==> config.mk <==
export PLATFORM = asap7
export DESIGN_NAME = vend_ctrl
export DESIGN_NICKNAME = d
export VERILOG_FILES = /design/src/rtl/vend_pkg.sv /design/src/rtl/vend_ctrl_hold_timer.sv /design/src/rtl/vend_ctrl.sv
export SDC_FILE = /design/constraint.sdc
export NUM_CORES = 1
export LEC_CHECK = 0
export ABC_CLOCK_PERIOD_IN_PS = 380
export CORE_AREA = 1 1 12 6.8
export CORNER = TC
export CTS_CLUSTER_SIZE = 10
export DETAILED_ROUTE_END_ITERATION = 10
export DIE_AREA = 0 0 13 7.8
export DONT_BUFFER_PORTS = 1
export PLACE_DENSITY = 0.71
export SLEW_MARGIN = 20
export SYNTH_ARGS = -nofsm -noshare
export SYNTH_HDL_FRONTEND = slang
export SYNTH_SLANG_ARGS = --single-unit
==> constraint.sdc <==
# times in ps, capacitances in fF
create_clock -name sclk -period 380 [get_ports sclk]
set_input_delay 57 -clock sclk [delete_from_list [all_inputs] [get_ports sclk]]
set_output_delay 57 -clock sclk [all_outputs]
set_load 1 [all_outputs]
==> src/rtl/vend_pkg.sv <==
// -----------------------------------------------------------------------------
// vend_pkg
// Shared definitions for the vending-machine controller slice:
//   - state_t      : controller FSM states
//   - KEY_*        : bit positions inside the debouncer's flag_key bus
//   - COIN*_VAL    : coin values in 0.5-yuan units
//   - key_act_t / decode_key : reduces a multi-bit key pulse vector to the
//                    single action that will be acted on this cycle
// -----------------------------------------------------------------------------
package vend_pkg;

    typedef enum logic [1:0] {
        ST_IDLE     = 2'd0,
        ST_ACCUM    = 2'd1,
        ST_DISPENSE = 2'd2,
        ST_REFUND   = 2'd3
    } state_t;

    localparam int KEY_COIN05  = 0;
    localparam int KEY_COIN1   = 1;
    localparam int KEY_CONFIRM = 2;
    localparam int KEY_CANCEL  = 3;

    localparam int COIN05_VAL = 1;
    localparam int COIN1_VAL  = 2;

    typedef enum logic [2:0] {
        ACT_NONE    = 3'd0,
        ACT_COIN05  = 3'd1,
        ACT_COIN1   = 3'd2,
        ACT_CONFIRM = 3'd3,
        ACT_CANCEL  = 3'd4
    } key_act_t;

    // Only the highest-priority pressed key survives; the rest are dropped.
    // Priority: cancel > confirm > coin1 > coin05.
    function automatic key_act_t decode_key(input logic [3:0] flags);
        key_act_t act;
        act = ACT_NONE;
        if (flags[KEY_CANCEL]) begin
            act = ACT_CANCEL;
        end else if (flags[KEY_CONFIRM]) begin
            act = ACT_CONFIRM;
        end else if (flags[KEY_COIN1]) begin
            act = ACT_COIN1;
        end else if (flags[KEY_COIN05]) begin
            act = ACT_COIN05;
        end
        return act;
    endfunction

endpackage

==> src/rtl/vend_ctrl_hold_timer.sv <==
// -----------------------------------------------------------------------------
// hold_timer
// Fixed-length hold interval generator, shared with the display stage.
//   clk    : clock
//   srst   : synchronous active-high reset (aborts any running interval)
//   start  : one-cycle pulse; the interval begins on the following cycle
//   active : high for exactly HOLD_CYCLES cycles after start
//   done   : high during the last active cycle (counter == HOLD_CYCLES-1),
//            so a consumer can leave its hold state on the same edge that
//            active drops
// The counter sits at 0 whenever the timer is idle.
// -----------------------------------------------------------------------------
module hold_timer #(
    parameter int HOLD_CYCLES = 50_000_000
) (
    input  logic clk,
    input  logic srst,
    input  logic start,
    output logic active,
    output logic done
);

    // A 1-cycle hold still needs a 1-bit counter.
    localparam int CNT_W = (HOLD_CYCLES > 1) ? $clog2(HOLD_CYCLES) : 1;
    localparam logic [CNT_W-1:0] CNT_LAST = CNT_W'(HOLD_CYCLES - 1);

    logic [CNT_W-1:0] cnt_q;
    logic [CNT_W-1:0] cnt_d;
    logic             active_q;
    logic             active_d;
    logic             done_w;

    assign done_w = active_q && (cnt_q == CNT_LAST);

    always_comb begin
        cnt_d    = cnt_q;
        active_d = active_q;
        if (start) begin
            // A restart while active re-arms the full interval.
            active_d = 1'b1;
            cnt_d    = '0;
        end else if (done_w) begin
            active_d = 1'b0;
            cnt_d    = '0;
        end else if (active_q) begin
            cnt_d = cnt_q + 1'b1;
        end
    end

    always_ff @(posedge clk) begin
        if (srst) begin
            cnt_q    <= '0;
            active_q <= 1'b0;
        end else begin
            cnt_q    <= cnt_d;
            active_q <= active_d;
        end
    end

    assign active = active_q;
    assign done   = done_w;

endmodule

==> src/rtl/vend_ctrl.sv <==
// -----------------------------------------------------------------------------
// vend_ctrl
// Vending-machine transaction controller fed by the key debouncer.
//   sclk        : system clock (50 MHz)
//   rst         : synchronous active-high reset; aborts any transaction
//   flag_key    : one-cycle key pulses {cancel, confirm, coin1, coin05}
//   balance     : current credit, 0.5-yuan units
//   change      : change/refund amount, valid while dispense or refund
//   dispense    : high HOLD_CYCLES cycles after a successful purchase
//   refund      : high HOLD_CYCLES cycles after a cancel
//   coin_reject : one-cycle pulse when a coin would exceed MAX_BAL
//   short_pay   : one-cycle pulse on confirm with insufficient credit
//   busy        : high while dispensing or refunding
// Every output is a flop; each response shows up one clock after the key
// pulse is sampled.
// -----------------------------------------------------------------------------
module vend_ctrl
    import vend_pkg::*;
#(
    parameter int PRICE       = 5,
    parameter int MAX_BAL     = 15,
    parameter int BAL_W       = 4,
    parameter int HOLD_CYCLES = 50_000_000
) (
    input  logic             sclk,
    input  logic             rst,
    input  logic [3:0]       flag_key,
    output logic [BAL_W-1:0] balance,
    output logic [BAL_W-1:0] change,
    output logic             dispense,
    output logic             refund,
    output logic             coin_reject,
    output logic             short_pay,
    output logic             busy
);

    localparam logic [BAL_W-1:0] PRICE_B  = BAL_W'(PRICE);
    // Credit arithmetic runs one bit wider so balance + coin cannot wrap.
    localparam logic [BAL_W:0]   MAX_BAL_W = (BAL_W + 1)'(MAX_BAL);
    localparam logic [BAL_W:0]   C05_W     = (BAL_W + 1)'(COIN05_VAL);
    localparam logic [BAL_W:0]   C1_W      = (BAL_W + 1)'(COIN1_VAL);

    state_t           state_q,       state_d;
    logic [BAL_W-1:0] balance_q,     balance_d;
    logic [BAL_W-1:0] change_q,      change_d;
    logic             dispense_q,    dispense_d;
    logic             refund_q,      refund_d;
    logic             coin_reject_q, coin_reject_d;
    logic             short_pay_q,   short_pay_d;
    logic             busy_q,        busy_d;

    key_act_t         key_act;
    logic [BAL_W:0]   coin_val;
    logic [BAL_W:0]   coin_sum;
    logic             timer_start;
    logic             timer_active;
    logic             timer_done;

    assign key_act  = decode_key(flag_key);
    assign coin_val = (key_act == ACT_COIN1) ? C1_W : C05_W;
    assign coin_sum = {1'b0, balance_q} + coin_val;

    hold_timer #(
        .HOLD_CYCLES (HOLD_CYCLES)
    ) u_hold_timer (
        .clk    (sclk),
        .srst   (rst),
        .start  (timer_start),
        .active (timer_active),
        .done   (timer_done)
    );

    always_comb begin
        state_d       = state_q;
        balance_d     = balance_q;
        change_d      = change_q;
        dispense_d    = dispense_q;
        refund_d      = refund_q;
        busy_d        = busy_q;
        coin_reject_d = 1'b0;
        short_pay_d   = 1'b0;
        timer_start   = 1'b0;

        unique case (state_q)
            ST_IDLE, ST_ACCUM: begin
                unique case (key_act)
                    ACT_CANCEL: begin
                        // Nothing to hand back when idle.
                        if (state_q == ST_ACCUM) begin
                            change_d    = balance_q;
                            balance_d   = '0;
                            refund_d    = 1'b1;
                            busy_d      = 1'b1;
                            state_d     = ST_REFUND;
                            timer_start = 1'b1;
                        end
                    end
                    ACT_CONFIRM: begin
                        if ((state_q == ST_ACCUM) && (balance_q >= PRICE_B)) begin
                            // Exact payment (zero change) still dispenses.
                            change_d    = balance_q - PRICE_B;
                            balance_d   = '0;
                            dispense_d  = 1'b1;
                            busy_d      = 1'b1;
                            state_d     = ST_DISPENSE;
                            timer_start = 1'b1;
                        end else begin
                            short_pay_d = 1'b1;
                        end
                    end
                    ACT_COIN1, ACT_COIN05: begin
                        if (coin_sum > MAX_BAL_W) begin
                            coin_reject_d = 1'b1;
                        end else begin
                            balance_d = coin_sum[BAL_W-1:0];
                            state_d   = ST_ACCUM;
                        end
                    end
                    default: begin
                    end
                endcase
            end
            ST_DISPENSE, ST_REFUND: begin
                // Keys are deliberately deaf for the entire hold, including
                // the cycle in which the timer finishes.
                if (timer_done) begin
                    dispense_d = 1'b0;
                    refund_d   = 1'b0;
                    change_d   = '0;
                    busy_d     = 1'b0;
                    state_d    = ST_IDLE;
                end
            end
            default: begin
                state_d = ST_IDLE;
            end
        endcase
    end

    always_ff @(posedge sclk) begin
        if (rst) begin
            state_q       <= ST_IDLE;
            balance_q     <= '0;
            change_q      <= '0;
            dispense_q    <= 1'b0;
            refund_q      <= 1'b0;
            coin_reject_q <= 1'b0;
            short_pay_q   <= 1'b0;
            busy_q        <= 1'b0;
        end else begin
            state_q       <= state_d;
            balance_q     <= balance_d;
            change_q      <= change_d;
            dispense_q    <= dispense_d;
            refund_q      <= refund_d;
            coin_reject_q <= coin_reject_d;
            short_pay_q   <= short_pay_d;
            busy_q        <= busy_d;
        end
    end

    assign balance     = balance_q;
    assign change      = change_q;
    assign dispense    = dispense_q;
    assign refund      = refund_q;
    assign coin_reject = coin_reject_q;
    assign short_pay   = short_pay_q;
    assign busy        = busy_q;

    // The timer and the busy flag must always agree; a divergence would mean
    // the FSM and the hold interval lost step.
    logic unused_active;
    assign unused_active = timer_active ^ busy_q;

endmodule

Word level (Yosys, flattened, before mapping)
Cells that the tools add are included.

cells by class
  add/sub/neg operators = 3
  div/mod/pow operators = 0
  equal/unequal tests = 21
  muxes and demuxes = 36
  bitwise gates (word level) = 3
  reduce and logical (&&, ||, !) cells = 16
  order comparisons = 2
  $mul = 0
  shift-type cells = 0

operators by type and width
  operator                 number
  $add A26 B1 Y26 const B  1
  $eq A26 B26 Y1 const B   1
  $mux W4                  6
  $pmux W4 S2              2
  $mux W2                  7
  $mux W1                  12
  $ne A2 B2 Y1 const B     6
  $pmux W4 S3              1
  $pmux W1 S2              5
  $reduce_and A5 Y1        2
  $ne A3 B3 Y1 const B     3
  $reduce_or A3 Y1         3
  $eq A3 B2 Y1 const B     2
  $pmux W2 S3              1
  $reduce_and A3 Y1        2
  $reduce_or A2 Y1         3
  $add A4 B2 Y5            1
  $gt A5 B4 Y1 const B     1
  $eq A2 B2 Y1 const B     2
  $ge A4 B3 Y1 const B     1
  $ne A2 B1 Y1 const B     2
  $ne A4 B1 Y1 const B     1
  $pmux W2 S2              1
  $reduce_and A4 Y1        1
  other kinds (11)         14

word-level totals
  bits in read-only memories = 0
  bits in latches = 0
  input port bits = 6
  bits in writable memories = 0
  word-level logic and storage cells = 91
  memories kept = 0
  bits in registers = 42
  output and inout port bits = 13

Depth between registers and ports, before layout
  depth after elaboration = 11
  depth in mapped cells = 7
  depth with buffers taken out = 5

Cells and area by module
A second synthesis with hierarchy kept.

second synthesis, totals
  cells, all modules = 233
  area total of the unflattened synthesis = 31.216 µm²

modules (own cells, without submodules)
  module      area an instance (µm²)  instances  sequential area each (µm²)  cells an instance
  hold_timer  18.240                  1          7.873                       130
  vend_ctrl   12.976                  1          4.374                       103

Worst setup path before layout
No wires, ideal clock.

  path type = reg2reg
  from = register u_hold_timer.active_q, in the netlist u_hold_timer.active
  to = register u_hold_timer.cnt_q[14]
  period minus slack after synthesis = 312.2 ps
  arrival time = 297.7 ps
  library setup time = 14.5 ps
  stages on the path, launching flop included = 8
  path slack = 67.8 ps
  buffers on the path = 2
  data required time = 365.5 ps
  cells stage by stage = DFFHQNx1 -> OR5x1 -> BUFx3 -> OR4x1 -> BUFx6f -> OR3x1 -> XOR2x2 -> AND2x4

between the ends
  word-level cells in the longest chain between the ends = 2

ends and longest elaborated chain
  item                               line                        source
  from (decl)                        vend_ctrl_hold_timer.sv:29  logic active_q;
  from (signal assigned)             vend_ctrl_hold_timer.sv:56  active_q <= active_d;
  $logic_and A1 B1 Y1                vend_ctrl_hold_timer.sv:33  assign done_w = active_q && (cnt_q == CNT_LAST);
  $reduce_or A3 Y1 (no source line)  --
  to (signal assigned)               vend_ctrl_hold_timer.sv:55  cnt_q <= cnt_d;
  to (decl)                          vend_ctrl_hold_timer.sv:27  logic [CNT_W-1:0] cnt_q;

Several ways; a longest one is shown, not always the timed one.
A chain may end at the register's enable or synchronous reset.

Final worst setup path
  from = register u_hold_timer.active_q, in the netlist u_hold_timer.active
  to = register u_hold_timer.cnt_q[21]

The elaborated chain is that of the path after synthesis.

==> impl_metrics.py <==
metrics = {
    "setup_path": {
        "path_cells": "OR5x1, OR4x1, OR4x1, XOR2x2, AND2x2",
        "cp-endpoint": "u_hold_timer.cnt_q[21]$_SDFFE_PP0P_",
        "path_max_fanout": 13,
        "cp_num_buf_inv": 0,
        "cp.depth": 5,
        "r2r_start": "u_hold_timer.active$_SDFFE_PP0P_",
        "crit_type": "reg2reg",
        "cp-end-kind": "flip-flop",
        "worstRegToRegCells": 5,
        "slowest_delay_ps": 82,
        "reg2reg_to": "u_hold_timer.cnt_q[21]$_SDFFE_PP0P_",
        "r2r_setup_slack_ps": 28,
        "critPathArrivalTime_ps": 398,
        "crit_path_frequent_cell": "OR4x1",
        "cp_top_family": "simple AND/OR/NAND/NOR gates",
        "crit_slowest_cell": "OR4x1",
        "worstPathRequired_ps": 426,
        "worstSetupStartpointType": "flip-flop",
        "worstSetupStartpoint": "u_hold_timer.active$_SDFFE_PP0P_",
    },
    "floorplanning": {
        "rows": 21,
        "fp.coreArea_sq_um": 62.2,
        "pin_count": 19,
        "die_w_um": 13,
        "die_area_sq_um": 101,
        "floorplan.initialDensity_pct": 47.7,
        "die_h_um": 7.80,
    },
    "timing": {
        "finalCriticalPeriod_ps": 352,
        "skew_ps": 3.70,
        "fmax_mhz": 2840,
        "finalCritPeriodShare_pct": 92.6,
        "hold_viol_final": 0,
        "setup_tns_ps": 0,
        "setup_violations": 0,
        "slew_headroom_pct": 68.6,
        "worstMarginPinSlew_ps": 101,
        "drv_slew": 0,
        "rsz0062_at_grt": "false",
    },
    "cells_and_area": {
        "final-instance-count-excl-fill": 267,
        "syn_to_final_growth_pct": 4.87,
        "fin_nets": 232,
        "n_antenna_cell": 0,
        "layout_common_cells": "DFFHQNx1 (42), AND3x1 (25), INVx1 (22), NAND2x1 (18), OR3x1 (16)",
        "drive_above_1_share_pct": 22.7,
        "final_common_cell": "DFFHQNx1",
    },
    "clocking": {
        "clk_path_buf_depth": 2,
        "tritoncts": "built",
        "clock-sinks": 42,
        "numCtsBuffers": 5,
        "clk_pin_slew_ps": 24,
        "clk_latency_ps": 57,
        "cts-root-buf": "BUFx4",
        "htree_levels": 2,
    },
    "grt": {
        "grt_overflow": 0,
        "grt_max_degree": 16,
        "grt_use_total_pct": 6.61,
        "grt_pass1_vias": 1742,
        "grt_pass1_wl_um": 824,
    },
    "route": {
        "final_antenna_net_count": 0,
        "firstDrtPassIters": 2,
        "drt-total-wl_um": 510,
        "vias_per_cell": 7.30,
        "drt-initial-drc-count": 57,
        "drc": 0,
        "wire_per_inst_um": 1.91,
        "routed-via-count": 1949,
    },
    "synth": {
        "synth_seq_area_share_pct": 41.3,
        "synth_ff_type": "DFFHQNx1",
        "ys_ff_latch": 42,
        "synthCells": 224,
        "synthesis.area_sq_um": 29.6,
        "synth.avg_cell_area_sq_um": 0.132,
        "ys_warn_count": 1,
        "synth_nets": 230,
        "async_reset_ff_share_pct": 0,
        "synth_cell_types": 32,
    },
    "placement": {
        "portBuffers": 0,
        "post-dp-hpwl_um": 374,
        "place.gp.congestion": 0.543,
        "placed_cells": 260,
    },
    "worst_hold_path": {
        "hold_class": "in2reg",
    },
    "power": {
        "p_sw_uw": 55.1,
        "pwr_density_cell_nw_per_um2": 7360,
        "internal-power_uw": 173,
        "p_clk_share_pct": 30.1,
        "ir_worst_vdd_mv": 3.58,
        "p_leak_uw": 0.0270,
        "pwr-share-comb_pct": 9.7,
        "seqPwrFrac_pct": 60.2,
        "swShare_pct": 24.1,
    },
    "status": {
        "status": "complete, no violations",
    },
    "flow_run": {
        "maxCapViolations": 0,
    },
}
==> what timing repair did <==
item | CTS | global route
hold buffers | 1 | 0
setup endpoints to repair | 0 | 0
hold endpoints to repair | 9 | 0
resized for setup | 0 | 0
setup buffers | 0 | 0
==> registers in the layout, summed over array words and instances (netlist names) <==
name,count
u_hold_timer.cnt_q,26
balance,4
change,4
state_q,2
busy,1
coin_reject,1
dispense,1
refund,1
short_pay,1
u_hold_timer.active,1
==> how the worst min path moves through the flow <==
stage,slack (ps),to,start,cells after the start
after floorplan,63,u_hold_timer.cnt_q[3]$_SDFFE_PP0P_,u_hold_timer.cnt_q[3]$_SDFFE_PP0P_,2
after global placement,54,change[3]$_SDFFE_PP0P_,rst,1
after detailed placement,54,change[2]$_SDFFE_PP0P_,rst,1
after CTS,2,short_pay$_SDFF_PP0_,flag_key[2],1
after global routing,0.4,short_pay$_SDFF_PP0_,flag_key[2],1
final,3,short_pay$_SDFF_PP0_,flag_key[2],1
==> kinds of logic (layout without fill, tap and decap cells) <==
group | after synthesis | after routing | synth area share, %
xor+xnor | 9 | 9 | 4.92
compound gates | 34 | 34 | 13.7
buf+inv | 29 | 30 | 5.36
simple gates | 110 | 110 | 34.7
flops | 42 | 42 | 41.3
==> cell usage after synthesis, types with 2 or more instances <==
library cell | count | share of area [%]
AO21x1 | 5 | 1.5
NAND2x1 | 18 | 5.3
BUFx2 | 3 | 0.74
OR5x1 | 2 | 0.79
DFFHQNx1 | 42 | 41
INVx1 | 22 | 3.2
OR3x1 | 16 | 4.7
OA211x2 | 4 | 1.6
OR2x2 | 9 | 2.7
AND2x2 | 12 | 3.5
AOI21x1 | 6 | 2.4
OR4x1 | 7 | 2.4
NOR3x1 | 2 | 1.1
OA21x2 | 6 | 2.1
NOR2x1 | 7 | 2.1
AND4x1 | 4 | 1.4
AND5x1 | 5 | 2.0
OAI21x1 | 8 | 3.1
XOR2x2 | 5 | 2.7
XNOR2x2 | 3 | 1.6
BUFx3 | 3 | 0.89
AND3x1 | 25 | 7.4
==> area by class of cell <==
cell class	instances	area, sq um
Clock buffer	6	0.627
Fill cell	308	31.1
Inverter	22	0.962
Multi-Input combinational cell	153	15.8
Sequential cell	42	12.2
Tap cell	42	1.22
Timing Repair Buffer	2	0.219
==> stage by stage <==
| stage | instance area (sq um) | util (%) | power [uW] | setup slack, ps | hold WS [ps] |
|---|---|---|---|---|---|
| 2_1_floorplan | 29.6 | - | 163 | 67.8 | 63.4 |
| 6_report | 31.1 | 50.0 | 229 | 27.9 | 2.85 |
| 4_1_cts | 31.1 | 50.0 | 230 | 28.8 | 1.74 |
| 3_3_place_gp | 30.4 | 48.9 | 164 | 32.1 | 53.6 |
| 3_5_place_dp | 30.4 | 48.9 | 164 | 26.1 | 53.7 |
| 5_1_grt | 31.1 | 50.0 | 236 | 18.9 | 0.422 |
==> worst reg2reg max path: cells and delay by family (launching register included) <==
family	cells	stage delay, ps
simple gates	4	235
xor+xnor	1	38
flops	1	69
==> metal layers <==
layer	share of wire, %	GRT usage (%)	vias up	wire [um]
M7	0	0	-	0
M6	0	0	0	0
M5	4.3	2.76	0	22
M4	12	3.20	26	59
M3	36	9.38	116	183
M2	48	17.7	1031	244
M1	-	-	776	-
==> power groups by stage <==
stage | logic, uW | clock network, uW | registers (uW)
after floorplan | 20.6 | 0 | 143
after global routing | 23.2 | 75.1 | 138
after CTS | 22.2 | 70.3 | 138
after global placement | 21.2 | 0 | 143
after detailed placement | 21.2 | 0 | 143
final | 22.1 | 68.7 | 138
Power figures use the tool's default switching activity.
